==> src/rtl/reset_sequencer.sv <==
// Power-on / user / PLL-loss reset sequencer with video-mode key handling.
// Optional watchdog enabled by defining RESET_WATCHDOG_EN.
module reset_sequencer #(
  parameter int unsigned HOLD_CYCLES     = 32,
  parameter int unsigned USER_MIN_CYCLES = 16,
  parameter int unsigned MODE_COUNT      = 4,
  parameter int unsigned WDT_CYCLES      = 1 << 20
) (
  input  logic       clk_i,
  input  logic       reset_ni,
  input  logic       pll_locked_i,
  input  logic       key_reset_ni,
  input  logic       key_mode_i,
  input  logic       wdt_kick_i,
  output logic       sys_reset_no,
  output logic [1:0] video_mode_o,
  output logic       mode_pulse_o,
  output logic       wdt_fired_o
);

  localparam int unsigned CntMax = (HOLD_CYCLES > USER_MIN_CYCLES) ? HOLD_CYCLES
                                                                   : USER_MIN_CYCLES;
  localparam int unsigned CntW   = (CntMax > 1) ? $clog2(CntMax) : 1;
  localparam logic [CntW-1:0] HoldLast = CntW'(HOLD_CYCLES - 1);
  localparam logic [CntW-1:0] UserLast = CntW'(USER_MIN_CYCLES - 1);
  localparam logic [1:0]      ModeLast = 2'(MODE_COUNT - 1);

  typedef enum logic [1:0] {StWaitLock, StHold, StRun, StUser} state_e;

  state_e            state_q;
  logic [CntW-1:0]   cnt_q;
  logic              key_mode_q;
  logic              sys_reset_q;
  logic [1:0]        video_mode_q;
  logic              mode_pulse_q;
  logic              mode_rise;
  logic              wdt_expire;

  assign mode_rise = key_mode_i & ~key_mode_q;

`ifdef RESET_WATCHDOG_EN
  localparam int unsigned WdtW = (WDT_CYCLES > 1) ? $clog2(WDT_CYCLES) : 1;
  localparam logic [WdtW-1:0] WdtLast = WdtW'(WDT_CYCLES - 1);

  logic [WdtW-1:0] wdt_cnt_q;
  logic            wdt_fired_q;

  // PLL loss outranks the watchdog, and a kick in the same cycle wins.
  assign wdt_expire = (state_q == StRun) && pll_locked_i && !wdt_kick_i &&
                      (wdt_cnt_q == WdtLast);

  always_ff @(posedge clk_i or negedge reset_ni) begin
    if (!reset_ni) begin
      wdt_cnt_q   <= '0;
      wdt_fired_q <= 1'b0;
    end else begin
      if ((state_q == StRun) && pll_locked_i && key_reset_ni && !wdt_kick_i && !wdt_expire) begin
        wdt_cnt_q <= wdt_cnt_q + 1'b1;
      end else begin
        wdt_cnt_q <= '0;
      end
      if (wdt_expire) begin
        wdt_fired_q <= 1'b1;
      end
    end
  end

  assign wdt_fired_o = wdt_fired_q;
`else
  logic unused_wdt_kick;

  assign unused_wdt_kick = wdt_kick_i;
  assign wdt_expire      = 1'b0;
  assign wdt_fired_o     = 1'b0;
`endif

  always_ff @(posedge clk_i or negedge reset_ni) begin
    if (!reset_ni) begin
      state_q      <= StWaitLock;
      cnt_q        <= '0;
      key_mode_q   <= 1'b0;
      sys_reset_q  <= 1'b0;
      video_mode_q <= 2'd0;
      mode_pulse_q <= 1'b0;
    end else begin
      key_mode_q   <= key_mode_i;
      mode_pulse_q <= 1'b0;
      sys_reset_q  <= 1'b0;
      if ((state_q != StWaitLock) && !pll_locked_i) begin
        state_q <= StWaitLock;
        cnt_q   <= '0;
      end else begin
        unique case (state_q)
          StWaitLock: begin
            if (pll_locked_i) begin
              state_q <= StHold;
              cnt_q   <= '0;
            end
          end
          StHold: begin
            if (cnt_q == HoldLast) begin
              state_q <= StRun;
              cnt_q   <= '0;
            end else begin
              cnt_q <= cnt_q + 1'b1;
            end
          end
          StRun: begin
            if (wdt_expire || !key_reset_ni) begin
              state_q <= StUser;
              cnt_q   <= '0;
            end else begin
              // Release lags entry into RUN by one edge; assertion is immediate.
              sys_reset_q <= 1'b1;
              if (mode_rise) begin
                mode_pulse_q <= 1'b1;
                video_mode_q <= (video_mode_q == ModeLast) ? 2'd0 : video_mode_q + 2'd1;
              end
            end
          end
          StUser: begin
            if (!key_reset_ni) begin
              cnt_q <= '0;
            end else if (cnt_q == UserLast) begin
              state_q <= StRun;
              cnt_q   <= '0;
            end else begin
              cnt_q <= cnt_q + 1'b1;
            end
          end
          default: begin
            state_q <= StWaitLock;
            cnt_q   <= '0;
          end
        endcase
      end
    end
  end

  assign sys_reset_no = sys_reset_q;
  assign video_mode_o = video_mode_q;
  assign mode_pulse_o = mode_pulse_q;

endmodule

==> config.mk <==
export PLATFORM = ihp-sg13g2
export DESIGN_NAME = reset_sequencer
export DESIGN_NICKNAME = d
export VERILOG_FILES = /design/src/rtl/reset_sequencer.sv
export SDC_FILE = /design/constraint.sdc
export NUM_CORES = 1
export LEC_CHECK = 0
export ABC_CLOCK_PERIOD_IN_PS = 800
export BUFFER_PORTS_ARGS = -buffer_cell sg13g2_buf_4
export CORE_AREA = 20 20 83 86
export CTS_CLUSTER_DIAMETER = 50
export DETAILED_ROUTE_END_ITERATION = 16
export DIE_AREA = 0 0 103 106
export HOLD_SLACK_MARGIN = 0.15
export PLACE_DENSITY_LB_ADDON = 0.2
export SYNTH_ARGS = -nofsm -noshare
export SYNTH_HDL_FRONTEND = slang
export SYNTH_SLANG_ARGS = --single-unit
==> constraint.sdc <==
create_clock -name clk_i -period 0.8 [get_ports clk_i]
set_input_delay 0.04 -clock clk_i [delete_from_list [all_inputs] [get_ports clk_i]]
set_output_delay 0.04 -clock clk_i [all_outputs]
set_load 0.02 [all_outputs]
==> results of run 1 <==
[routing by layer]
metal   vias to the layer above  GRT usage  part of all wire  routed length (um)
Metal5                        -          0                 0                   0
Metal2                      230    0.06161              0.49                 924
Metal4                        0          0            0.0037                   7
Metal3                        4    0.05102              0.51                 956
Metal1                      282          -                 -                   -
[power breakdown]
| group | switching, mW | internal (mW) | total (mW) |
|---|---|---|---|
| clock | 0.122 | 0.0752 | 0.197 |
| sequential | 0.00788 | 0.818 | 0.826 |
| combinational | 0.0436 | 0.0421 | 0.0857 |
[what timing repair did]
item / in CTS / in global routing
gates resized for setup: 3 / 5
endpoints found under the hold margin: 14 / 9
pin swaps: 3 / 4
setup endpoints to repair: 8 / 9
setup buffers: 1 / 3
[cells in the final DEF (no fill, tap or decap), drive strengths merged]
master       synthesis  final
a21o                 1      1
a21oi                4      4
a221oi               2      2
a22oi                2      2
and2                 3      3
and3                 1      1
and4                 1      1
buf                  2     25
dfrbpq              12     12
dlygate4sd3          0      1
inv                  4      4
mux2                 1      1
nand2                5      5
nand2b               2      2
nand3                4      4
nand4                1      1
nor2                 4      4
nor3                 3      3
nor4                 1      1
o21ai                7      7
tielo                1      1
xnor2                1      1
xor2                 1      1
[state kept, by name (all words and copies together) (netlist names)]
register,flops
key_mode_q,1
sys_reset_no,1
state_q,2
video_mode_o,2
mode_pulse_o,1
cnt_q,5
[worst max-delay path by stage]
stage	from	to	cells past startpoint
after CTS	state_q[1]	cnt_q[0]	4
after detailed placement	state_q[1]	cnt_q[1]	4
after global routing	state_q[1]	cnt_q[1]	4
after global placement	state_q[1]	cnt_q[1]	4
after floorplan	state_q[1]	video_mode_o[1]	4
final	state_q[1]	cnt_q[0]	5
[kinds of logic after synthesis]
family | synth area share
and+or+nand+nor | 0.2192
AOI/OAI and AO/OA | 0.1439
DFF | 0.5184
buffers and inverters | 0.07040
xor gates and xnor gates | 0.02560
muxes | 0.01600
other | 0.006400
[stage by stage]
| stage | power (mW) | area [sq um] |
|---|---|---|
| detailed placement | 0.9151 | 1274 |
| global route | 1.155 | 1384 |
| finish | 1.109 | 1384 |
| global placement | 0.9150 | 1274 |
| CTS | 1.115 | 1332 |
| floorplan | 0.8860 | 1134 |
[layout make-up]
class	count	area, sq um
Fill cell	245	2390
Sequential cell	12	593.3
Multi-Input combinational cell	44	471.7
Timing Repair Buffer	23	257.6
Clock buffer	3	27.22
Inverter	4	27.22
Tie cell	1	7.258
==> reports/qor.txt, run 1 <==
chain of cells forming the critical path: buf_1 -> nor3_2 -> buf_8 -> and2_1 -> a21o_1
failing checks: negative hold slack
iteration count of the initial detailed-routing pass: 4
count of different cell masters after synthesis: 26
CTS Buffer Depth: 2
final period demand of the worst path: 769.2 ps
grt total ovfl: 0
final worst clock skew: 4.496 ps
area fraction of the dominant cell type after synthesis: 0.5184
outcome: finished, violations left
signal arrival time at the worst endpoint: 830 ps
largest voltage drop on the vdd net: 5.475 mV
dominant cell by count in the synthesized netlist: sg13g2_dfrbpq_1
layout net count: 95
top cells by area, synth: sg13g2_dfrbpq_1 52%, sg13g2_o21ai_1 5.6%, sg13g2_buf_16 4.0%, sg13g2_a21oi_1 3.2%, sg13g2_nand3_1 3.2%
setup slack, reg-to-reg: 30 ps
Worst Hold Margin: -42.04 ps
Setup WS pre-CTS: -38.66 ps
tapcells inserted: 0
number of clock sinks seen by CTS: 12
number of remaining DRC errors: 0
initial drt markers: 28
number of vias per cell after detailed routing: 5.931
CORE AREA: 3774 sq um
FMAX: 1.300 GHz
DRT Wirelength: 1888 um
cell with the largest stage delay on the worst path: sg13g2_dfrbpq_2
data required time of the worst path: 860 ps
Clk Latency, worst-skew pair: 170 ps
worst hold path class: primary input to register
kind of cell adding the most delay to the critical path: flip-flops
Synth Area per Inst: 18.00 sq um
WHS Path Cells: 1
ranking of synthesized cells by instance count: 12 x sg13g2_dfrbpq_1, 7 x sg13g2_o21ai_1, 4 x sg13g2_a21oi_1, 4 x sg13g2_nand3_1, 4 x sg13g2_nor2_1
final slew viol count: 0
Post-CTS Hold Buffers: 1
power density of the placed cells: 801.2 nW/um^2
transition time at the pin with the least slew margin: 188.4 ps
Site Rows: 16
number of instances in the synthesized netlist: 63
Worst Min Path Start: key_mode_i
effective utilization at floorplan: 0.3005
DPL Wire Length: 1417 um
cell leakage power: 156.4 nW
Finished Core Util: 0.3668
crit share post-route: 0.9615
maximum capacitance violations: 0
layout overhead on the synthesized area: 22.08%
clock-pin transition on the worst setup and hold timing paths: 70 ps
Antenna Violating Nets Remaining: 0
I/O pin count: 11
portion of the post-synthesis area used by sequential elements: 0.5184
Setup crit start kind: register
RSZ-0062 raised after global routing: yes
last weighted congestion value of the routability-driven placer: 0.4737
routed wire length per instance: 21.70 um
Bufs and invs on worst path: 2
dominant cell type by area after synthesis: sg13g2_dfrbpq_1
chip height: 106 um
hold violation count in the final report: 1
deepest level of the CTS H-tree: 1
share of post-route cells with drive strength above 1: 0.3103
global-route total usage across every layer: 0.02784
Syn Std Cell Area: 1134 sq um
total setup violations reported at the end of the flow: 0
biggest cell delay along the critical path: 220 ps
maximum number of pins on one net before global-route repair: 9
initial antenna violation count: 0
number of buffers inserted by port buffering: 8
Num CTS Buffers: 3
wire length of the first global-routing pass: 3254 um
number of diodes: 0
worst r2r dst: cnt_q[0]
number of cells after detailed placement: 79
clock root buffer: sg13g2_buf_2
max_slew headroom: 0.9249
area of the die: 10920 sq um
net count after synthesis: 69
vias: 516
endpoint of the worst hold path: key_mode_q
critical path capture point type: register
DIE WIDTH: 103 um
CTS tree: done
startpoint of the most critical register-to-register path: state_q[1]
Warnings, synthesis: 1
max-fanout violation count: 0
highest fanout seen on the critical path: 6
setup total negative slack: 0 ps
post-route worst setup slack: 30.81 ps
register bit total from synthesis: 12
Top FF cell, synth: sg13g2_dfrbpq_1
worst-case reg-to-reg path depth: 5
number of standard cells in the final layout excluding fillers: 87
CP Class: register to register
number of global-route vias before repair: 566
No activity file was read; power rests on OpenSTA's default activity.
==> inputs of run 2 (changes only) <==
Settings changed: SETUP_SLACK_MARGIN set to 0.05.
==> run 2 against run 1 <==
Against the previous run:
- sequential power rose by 0.5%
- combinational power rose by 7.9%
- critical path depth fell by 1
- the run still ends with negative hold slack unresolved
- design area rose by 1.3%
==> reports/qor.txt, run 2 (synthesis gave the netlist of run 1 again) <==
CORE AREA: 3774 sq um
maximum number of pins on one net before global-route repair: 9
FMAX: 1.291 GHz
sum of routed wire segments on Metal2: 933 um
failing checks: negative hold slack
Worst Min Path Start: key_mode_i
DPL Wire Length: 1467 um
initial antenna violation count: 0
Clk Latency, worst-skew pair: 160 ps
Final Power: 1.135 mW
hold violation count in the final report: 1
number of buffers inserted by port buffering: 8
Setup WS pre-CTS: 15.46 ps
layout net count: 94
critical path capture point type: register
startpoint of the most critical register-to-register path: state_q[1]
Setup crit start kind: register
most common cell after layout, fill and taps aside: sg13g2_buf_1
signal arrival time at the worst endpoint: 840 ps
RSZ-0062 raised after global routing: yes
clock root buffer: sg13g2_buf_2
worst hold path class: primary input to register
CP Class: register to register
max-fanout violation count: 0
clock-pin transition on the worst setup and hold timing paths: 70 ps
largest voltage drop on the vdd net: 2.979 mV
Post-CTS Hold Buffers: 1
global-route total usage across every layer: 0.02707
DIE WIDTH: 103 um
number of clock sinks seen by CTS: 12
wire length of the first global-routing pass: 3196 um
CTS tree: done
post-route worst setup slack: 25.33 ps
cell leakage power: 153.7 nW
chip height: 106 um
number of diodes: 0
iteration count of the initial detailed-routing pass: 4
Num CTS Buffers: 3
total setup violations reported at the end of the flow: 0
endpoint of the worst hold path: key_mode_q
grt total ovfl: 0
DR WL Metal4: 39 um
Antenna Violating Nets Remaining: 0
leading cell types in the layout, fill and taps excluded: 9 x sg13g2_buf_1, 8 x sg13g2_buf_4, 7 x sg13g2_o21ai_1
power density of the placed cells: 809.2 nW/um^2
setup total negative slack: 0 ps
max_slew headroom: 0.9206
most flop-heavy register: cnt_q
DRT Wirelength: 1908 um
worst r2r dst: cnt_q[0]
Worst Hold Margin: -43.80 ps
Site Rows: 16
effective utilization at floorplan: 0.3005
transition time at the pin with the least slew margin: 199.1 ps
max reg flops: 5
area of the die: 10920 sq um
share of post-route cells with drive strength above 1: 0.3448
routed wire length per instance: 21.93 um
setup slack, reg-to-reg: 30 ps
worst-case reg-to-reg path depth: 4
Metal3 wire length: 935 um
layout overhead on the synthesized area: 23.68%
final period demand of the worst path: 774.7 ps
maximum capacitance violations: 0
final slew viol count: 0
vias: 507
highest fanout seen on the critical path: 5
last weighted congestion value of the routability-driven placer: 0.4689
data required time of the worst path: 860 ps
number of global-route vias before repair: 513
WHS Path Cells: 1
outcome: finished, violations left
crit share post-route: 0.9683
CTS Buffer Depth: 2
tapcells inserted: 0
initial drt markers: 58
I/O pin count: 11
final worst clock skew: 0.6735 ps
number of remaining DRC errors: 0
number of vias per cell after detailed routing: 5.828
deepest level of the CTS H-tree: 1
## run 2: report_power, final
group	total [mW]	switching (mW)	internal (mW)
registers	0.830	0.00975	0.821
clock network	0.212	0.123	0.0891
logic	0.0925	0.0443	0.0482
## run 2: layer usage
metal,part of all wire,track usage
Metal5,0,0
Metal4,0.020,0
Metal3,0.49,0.04411
Metal2,0.49,0.06759
## run 2: layout make-up
class / count / area [sq um]
Clock buffer: 4 / 34.47
Inverter: 4 / 27.22
Tie cell: 1 / 7.258
Multi-Input combinational cell: 44 / 469.9
Sequential cell: 12 / 598.8
Fill cell: 254 / 2371
Timing Repair Buffer: 22 / 264.9
## run 2: critical path: stages, from the launching register on
cell             delay, ps
sg13g2_dfrbpq_2        220
sg13g2_nand2b_1         80
sg13g2_and2_2          130
sg13g2_mux2_1          120
sg13g2_a21o_1          120
## run 2: worst max-delay path by stage
stage | start | to | slack, ps | cells past startpoint
after floorplan | state_q[0] | video_mode_o[1] | 50 | 4
after global placement | state_q[0] | cnt_q[1] | 30 | 3
after detailed placement | state_q[1] | cnt_q[0] | 20 | 4
after CTS | state_q[1] | cnt_q[0] | 30 | 4
after global routing | state_q[1] | cnt_q[1] | -30 | 4
final | state_q[1] | cnt_q[0] | 30 | 4
## run 2: timing repair
item	in CTS	in global routing
pin swaps	5	7
gates resized for setup	5	10
setup endpoints to repair	7	9
setup buffers	2	2
endpoints found under the hold margin	15	8
## run 2: metrics by stage
| stage | util | area [sq um] | instances |
|---|---|---|---|
| 2_1_floorplan | - | 1138 | 63 |
| 3_3_place_gp | 0.3356 | 1266 | 78 |
| 3_5_place_dp | 0.3356 | 1266 | 78 |
| 4_1_cts | 0.3558 | 1343 | 85 |
| 5_1_grt | 0.3716 | 1403 | 87 |
| 6_report | 0.3716 | 1403 | 87 |
==> inputs of run 3 (changes only) <==
Settings changed: ABC_CLOCK_PERIOD_IN_PS 800 to 900.
Clock period 0.8 ns to 0.9 ns, I/O delays scaled along.
==> run 3 against run 2 <==
Against the previous run:
- the run now ends clean
- sequential power shrank 11%
- sequential share of layout area grew 2.6 points
- utilization shrank 2.3 points
- global-route usage is essentially flat
- via count shrank 2.2%
- cell count shrank 6.9%
- combinational power shrank 27%
- design area shrank 6.2%
- clock power shrank 20%
- largest cell class unchanged
==> reports/qor.txt, run 3 (synthesis gave the netlist of run 1 again) <==
leading cell types in the layout, fill and taps excluded: 8 x sg13g2_dfrbpq_1, 7 x sg13g2_o21ai_1, 7 x sg13g2_buf_4, 7 x sg13g2_buf_1
number of buffers inserted by port buffering: 8
last weighted congestion value of the routability-driven placer: 0.4729
iteration count of the initial detailed-routing pass: 4
most common cell after layout, fill and taps aside: sg13g2_dfrbpq_1
DRT Wirelength: 1795 um
transition time at the pin with the least slew margin: 189.8 ps
Worst Hold Margin: 49.87 ps
final worst clock skew: 2.897 ps
chip height: 106 um
share of post-route cells with drive strength above 1: 0.2716
setup total negative slack: 0 ps
Site Rows: 16
number of global-route vias before repair: 535
max reg flops: 5
chain of cells forming the critical path: buf_1 -> nor3_2 -> and2_1 -> a21o_1
number of diodes: 0
CTS Buffer Depth: 2
Antenna Violating Nets Remaining: 0
initial antenna violation count: 0
vias: 496
DPL Wire Length: 1385 um
routed wire length per instance: 22.16 um
FMAX: 1.275 GHz
layout overhead on the synthesized area: 16.00%
global-route total usage across every layer: 0.02688
CP Class: register to register
highest fanout seen on the critical path: 6
RSZ-0062 raised after global routing: no
sum of routed wire segments on Metal2: 882 um
most flop-heavy register: cnt_q
clock root buffer: sg13g2_buf_2
I/O pin count: 11
CORE AREA: 3774 sq um
Clk Latency, worst-skew pair: 170 ps
signal arrival time at the worst endpoint: 840 ps
outcome: finished, final reports clean
maximum capacitance violations: 0
Post-CTS Hold Buffers: 2
switching power total: 0.1469 mW
wire length of the first global-routing pass: 3153 um
area of the die: 10920 sq um
Setup crit start kind: register
worst hold path class: primary input to register
max_slew headroom: 0.9243
Metal3 wire length: 863 um
hold violation count in the final report: 0
initial drt markers: 38
critical path capture point type: register
data required time of the worst path: 950 ps
Worst Min Path Start: pll_locked_i
number of remaining DRC errors: 0
cell with the largest stage delay on the worst path: sg13g2_dfrbpq_2
max-fanout violation count: 0
Clock Power Share: 0.174
launching element of the worst setup path: state_q[1]
deepest level of the CTS H-tree: 1
startpoint of the most critical register-to-register path: state_q[1]
sequential group share of total power: 0.757
worst r2r dst: cnt_q[0]
power density of the placed cells: 741.0 nW/um^2
Num CTS Buffers: 3
number of clock sinks seen by CTS: 12
worst-case reg-to-reg path depth: 4
last element of the critical path: cnt_q[0]
clock-pin transition on the worst setup and hold timing paths: 70 ps
CTS tree: done
biggest cell delay along the critical path: 220 ps
Finished Core Util: 0.3486
cell leakage power: 158.9 nW
total setup violations reported at the end of the flow: 0
maximum number of pins on one net before global-route repair: 9
final period demand of the worst path: 784.2 ps
largest voltage drop on the vdd net: 5.989 mV
combinational fraction of design power: 0.070
final slew viol count: 0
tapcells inserted: 0
grt total ovfl: 0
DR WL Metal4: 49 um
Internal Pwr Total: 0.8276 mW
setup slack, reg-to-reg: 120 ps
DIE WIDTH: 103 um
effective utilization at floorplan: 0.3005
crit share post-route: 0.8714
filler cell count in the final layout: 251
switching part of the total: 0.1507
layout net count: 89
number of vias per cell after detailed routing: 6.123
-- run 3: cell type report --
type | instances | area (sq um) | area share
Clock buffer | 3 | 27.22 | 0.02069
Multi-Input combinational cell | 44 | 464.5 | 0.3531
Sequential cell | 12 | 595.1 | 0.4524
Inverter | 4 | 27.22 | 0.02069
Tie cell | 1 | 7.258 | 0.005517
Timing Repair Buffer | 17 | 194.1 | 0.1476
-- run 3: timing repair --
action / 4_1_cts / 5_1_grt
resized for setup: 1 / 5
setup endpoints to repair: 2 / 7
setup buffers: 0 / 2
endpoints found under the hold margin: 12 / 6
pin swaps: 0 / 5
-- run 3: through the flow --
step           std cells  power, mW  cell area [sq um]  setup WS (ps)
6_report              81     0.9747               1315          115.8
5_1_grt               81      1.011               1315          59.32
4_1_cts               80     0.9819               1306          44.81
3_5_place_dp          75     0.8120               1243          76.56
3_3_place_gp          75     0.8126               1243          44.20
2_1_floorplan         63     0.7875               1134          133.2
-- run 3: routing by layer --
layer / up-vias / share of wire / global-route usage
Metal1: 266 / - / -
Metal4: 0 / 0.027 / 0
Metal3: 12 / 0.48 / 0.04378
Metal5: - / 0 / 0
Metal2: 218 / 0.49 / 0.06713
-- run 3: how the worst min path moves through the flow --
stage | endpoint | slack (ps) | cells after the start
3_3_place_gp | key_mode_q | 140 | 1
4_1_cts | state_q[0] | 40 | 3
6_report | state_q[0] | 50 | 3
2_1_floorplan | key_mode_q | 80 | 0
5_1_grt | state_q[1] | 40 | 3
3_5_place_dp | key_mode_q | 140 | 1
-- run 3: critical path: cells and delay by family, from the launching register on --
family,cells,cell delay (ps)
flops,1,220
simple gates,2,290
compound gates,1,70
buf+inv,1,80
-- run 3: power by group through the flow --
stage | Clock, mW | Combinational [mW] | Sequential (mW)
2_1_floorplan | 0 | 0.0387 | 0.749
3_3_place_gp | 0 | 0.0647 | 0.748
3_5_place_dp | 0 | 0.0638 | 0.748
4_1_cts | 0.178 | 0.0695 | 0.734
5_1_grt | 0.199 | 0.0760 | 0.736
6_report | 0.169 | 0.0678 | 0.738
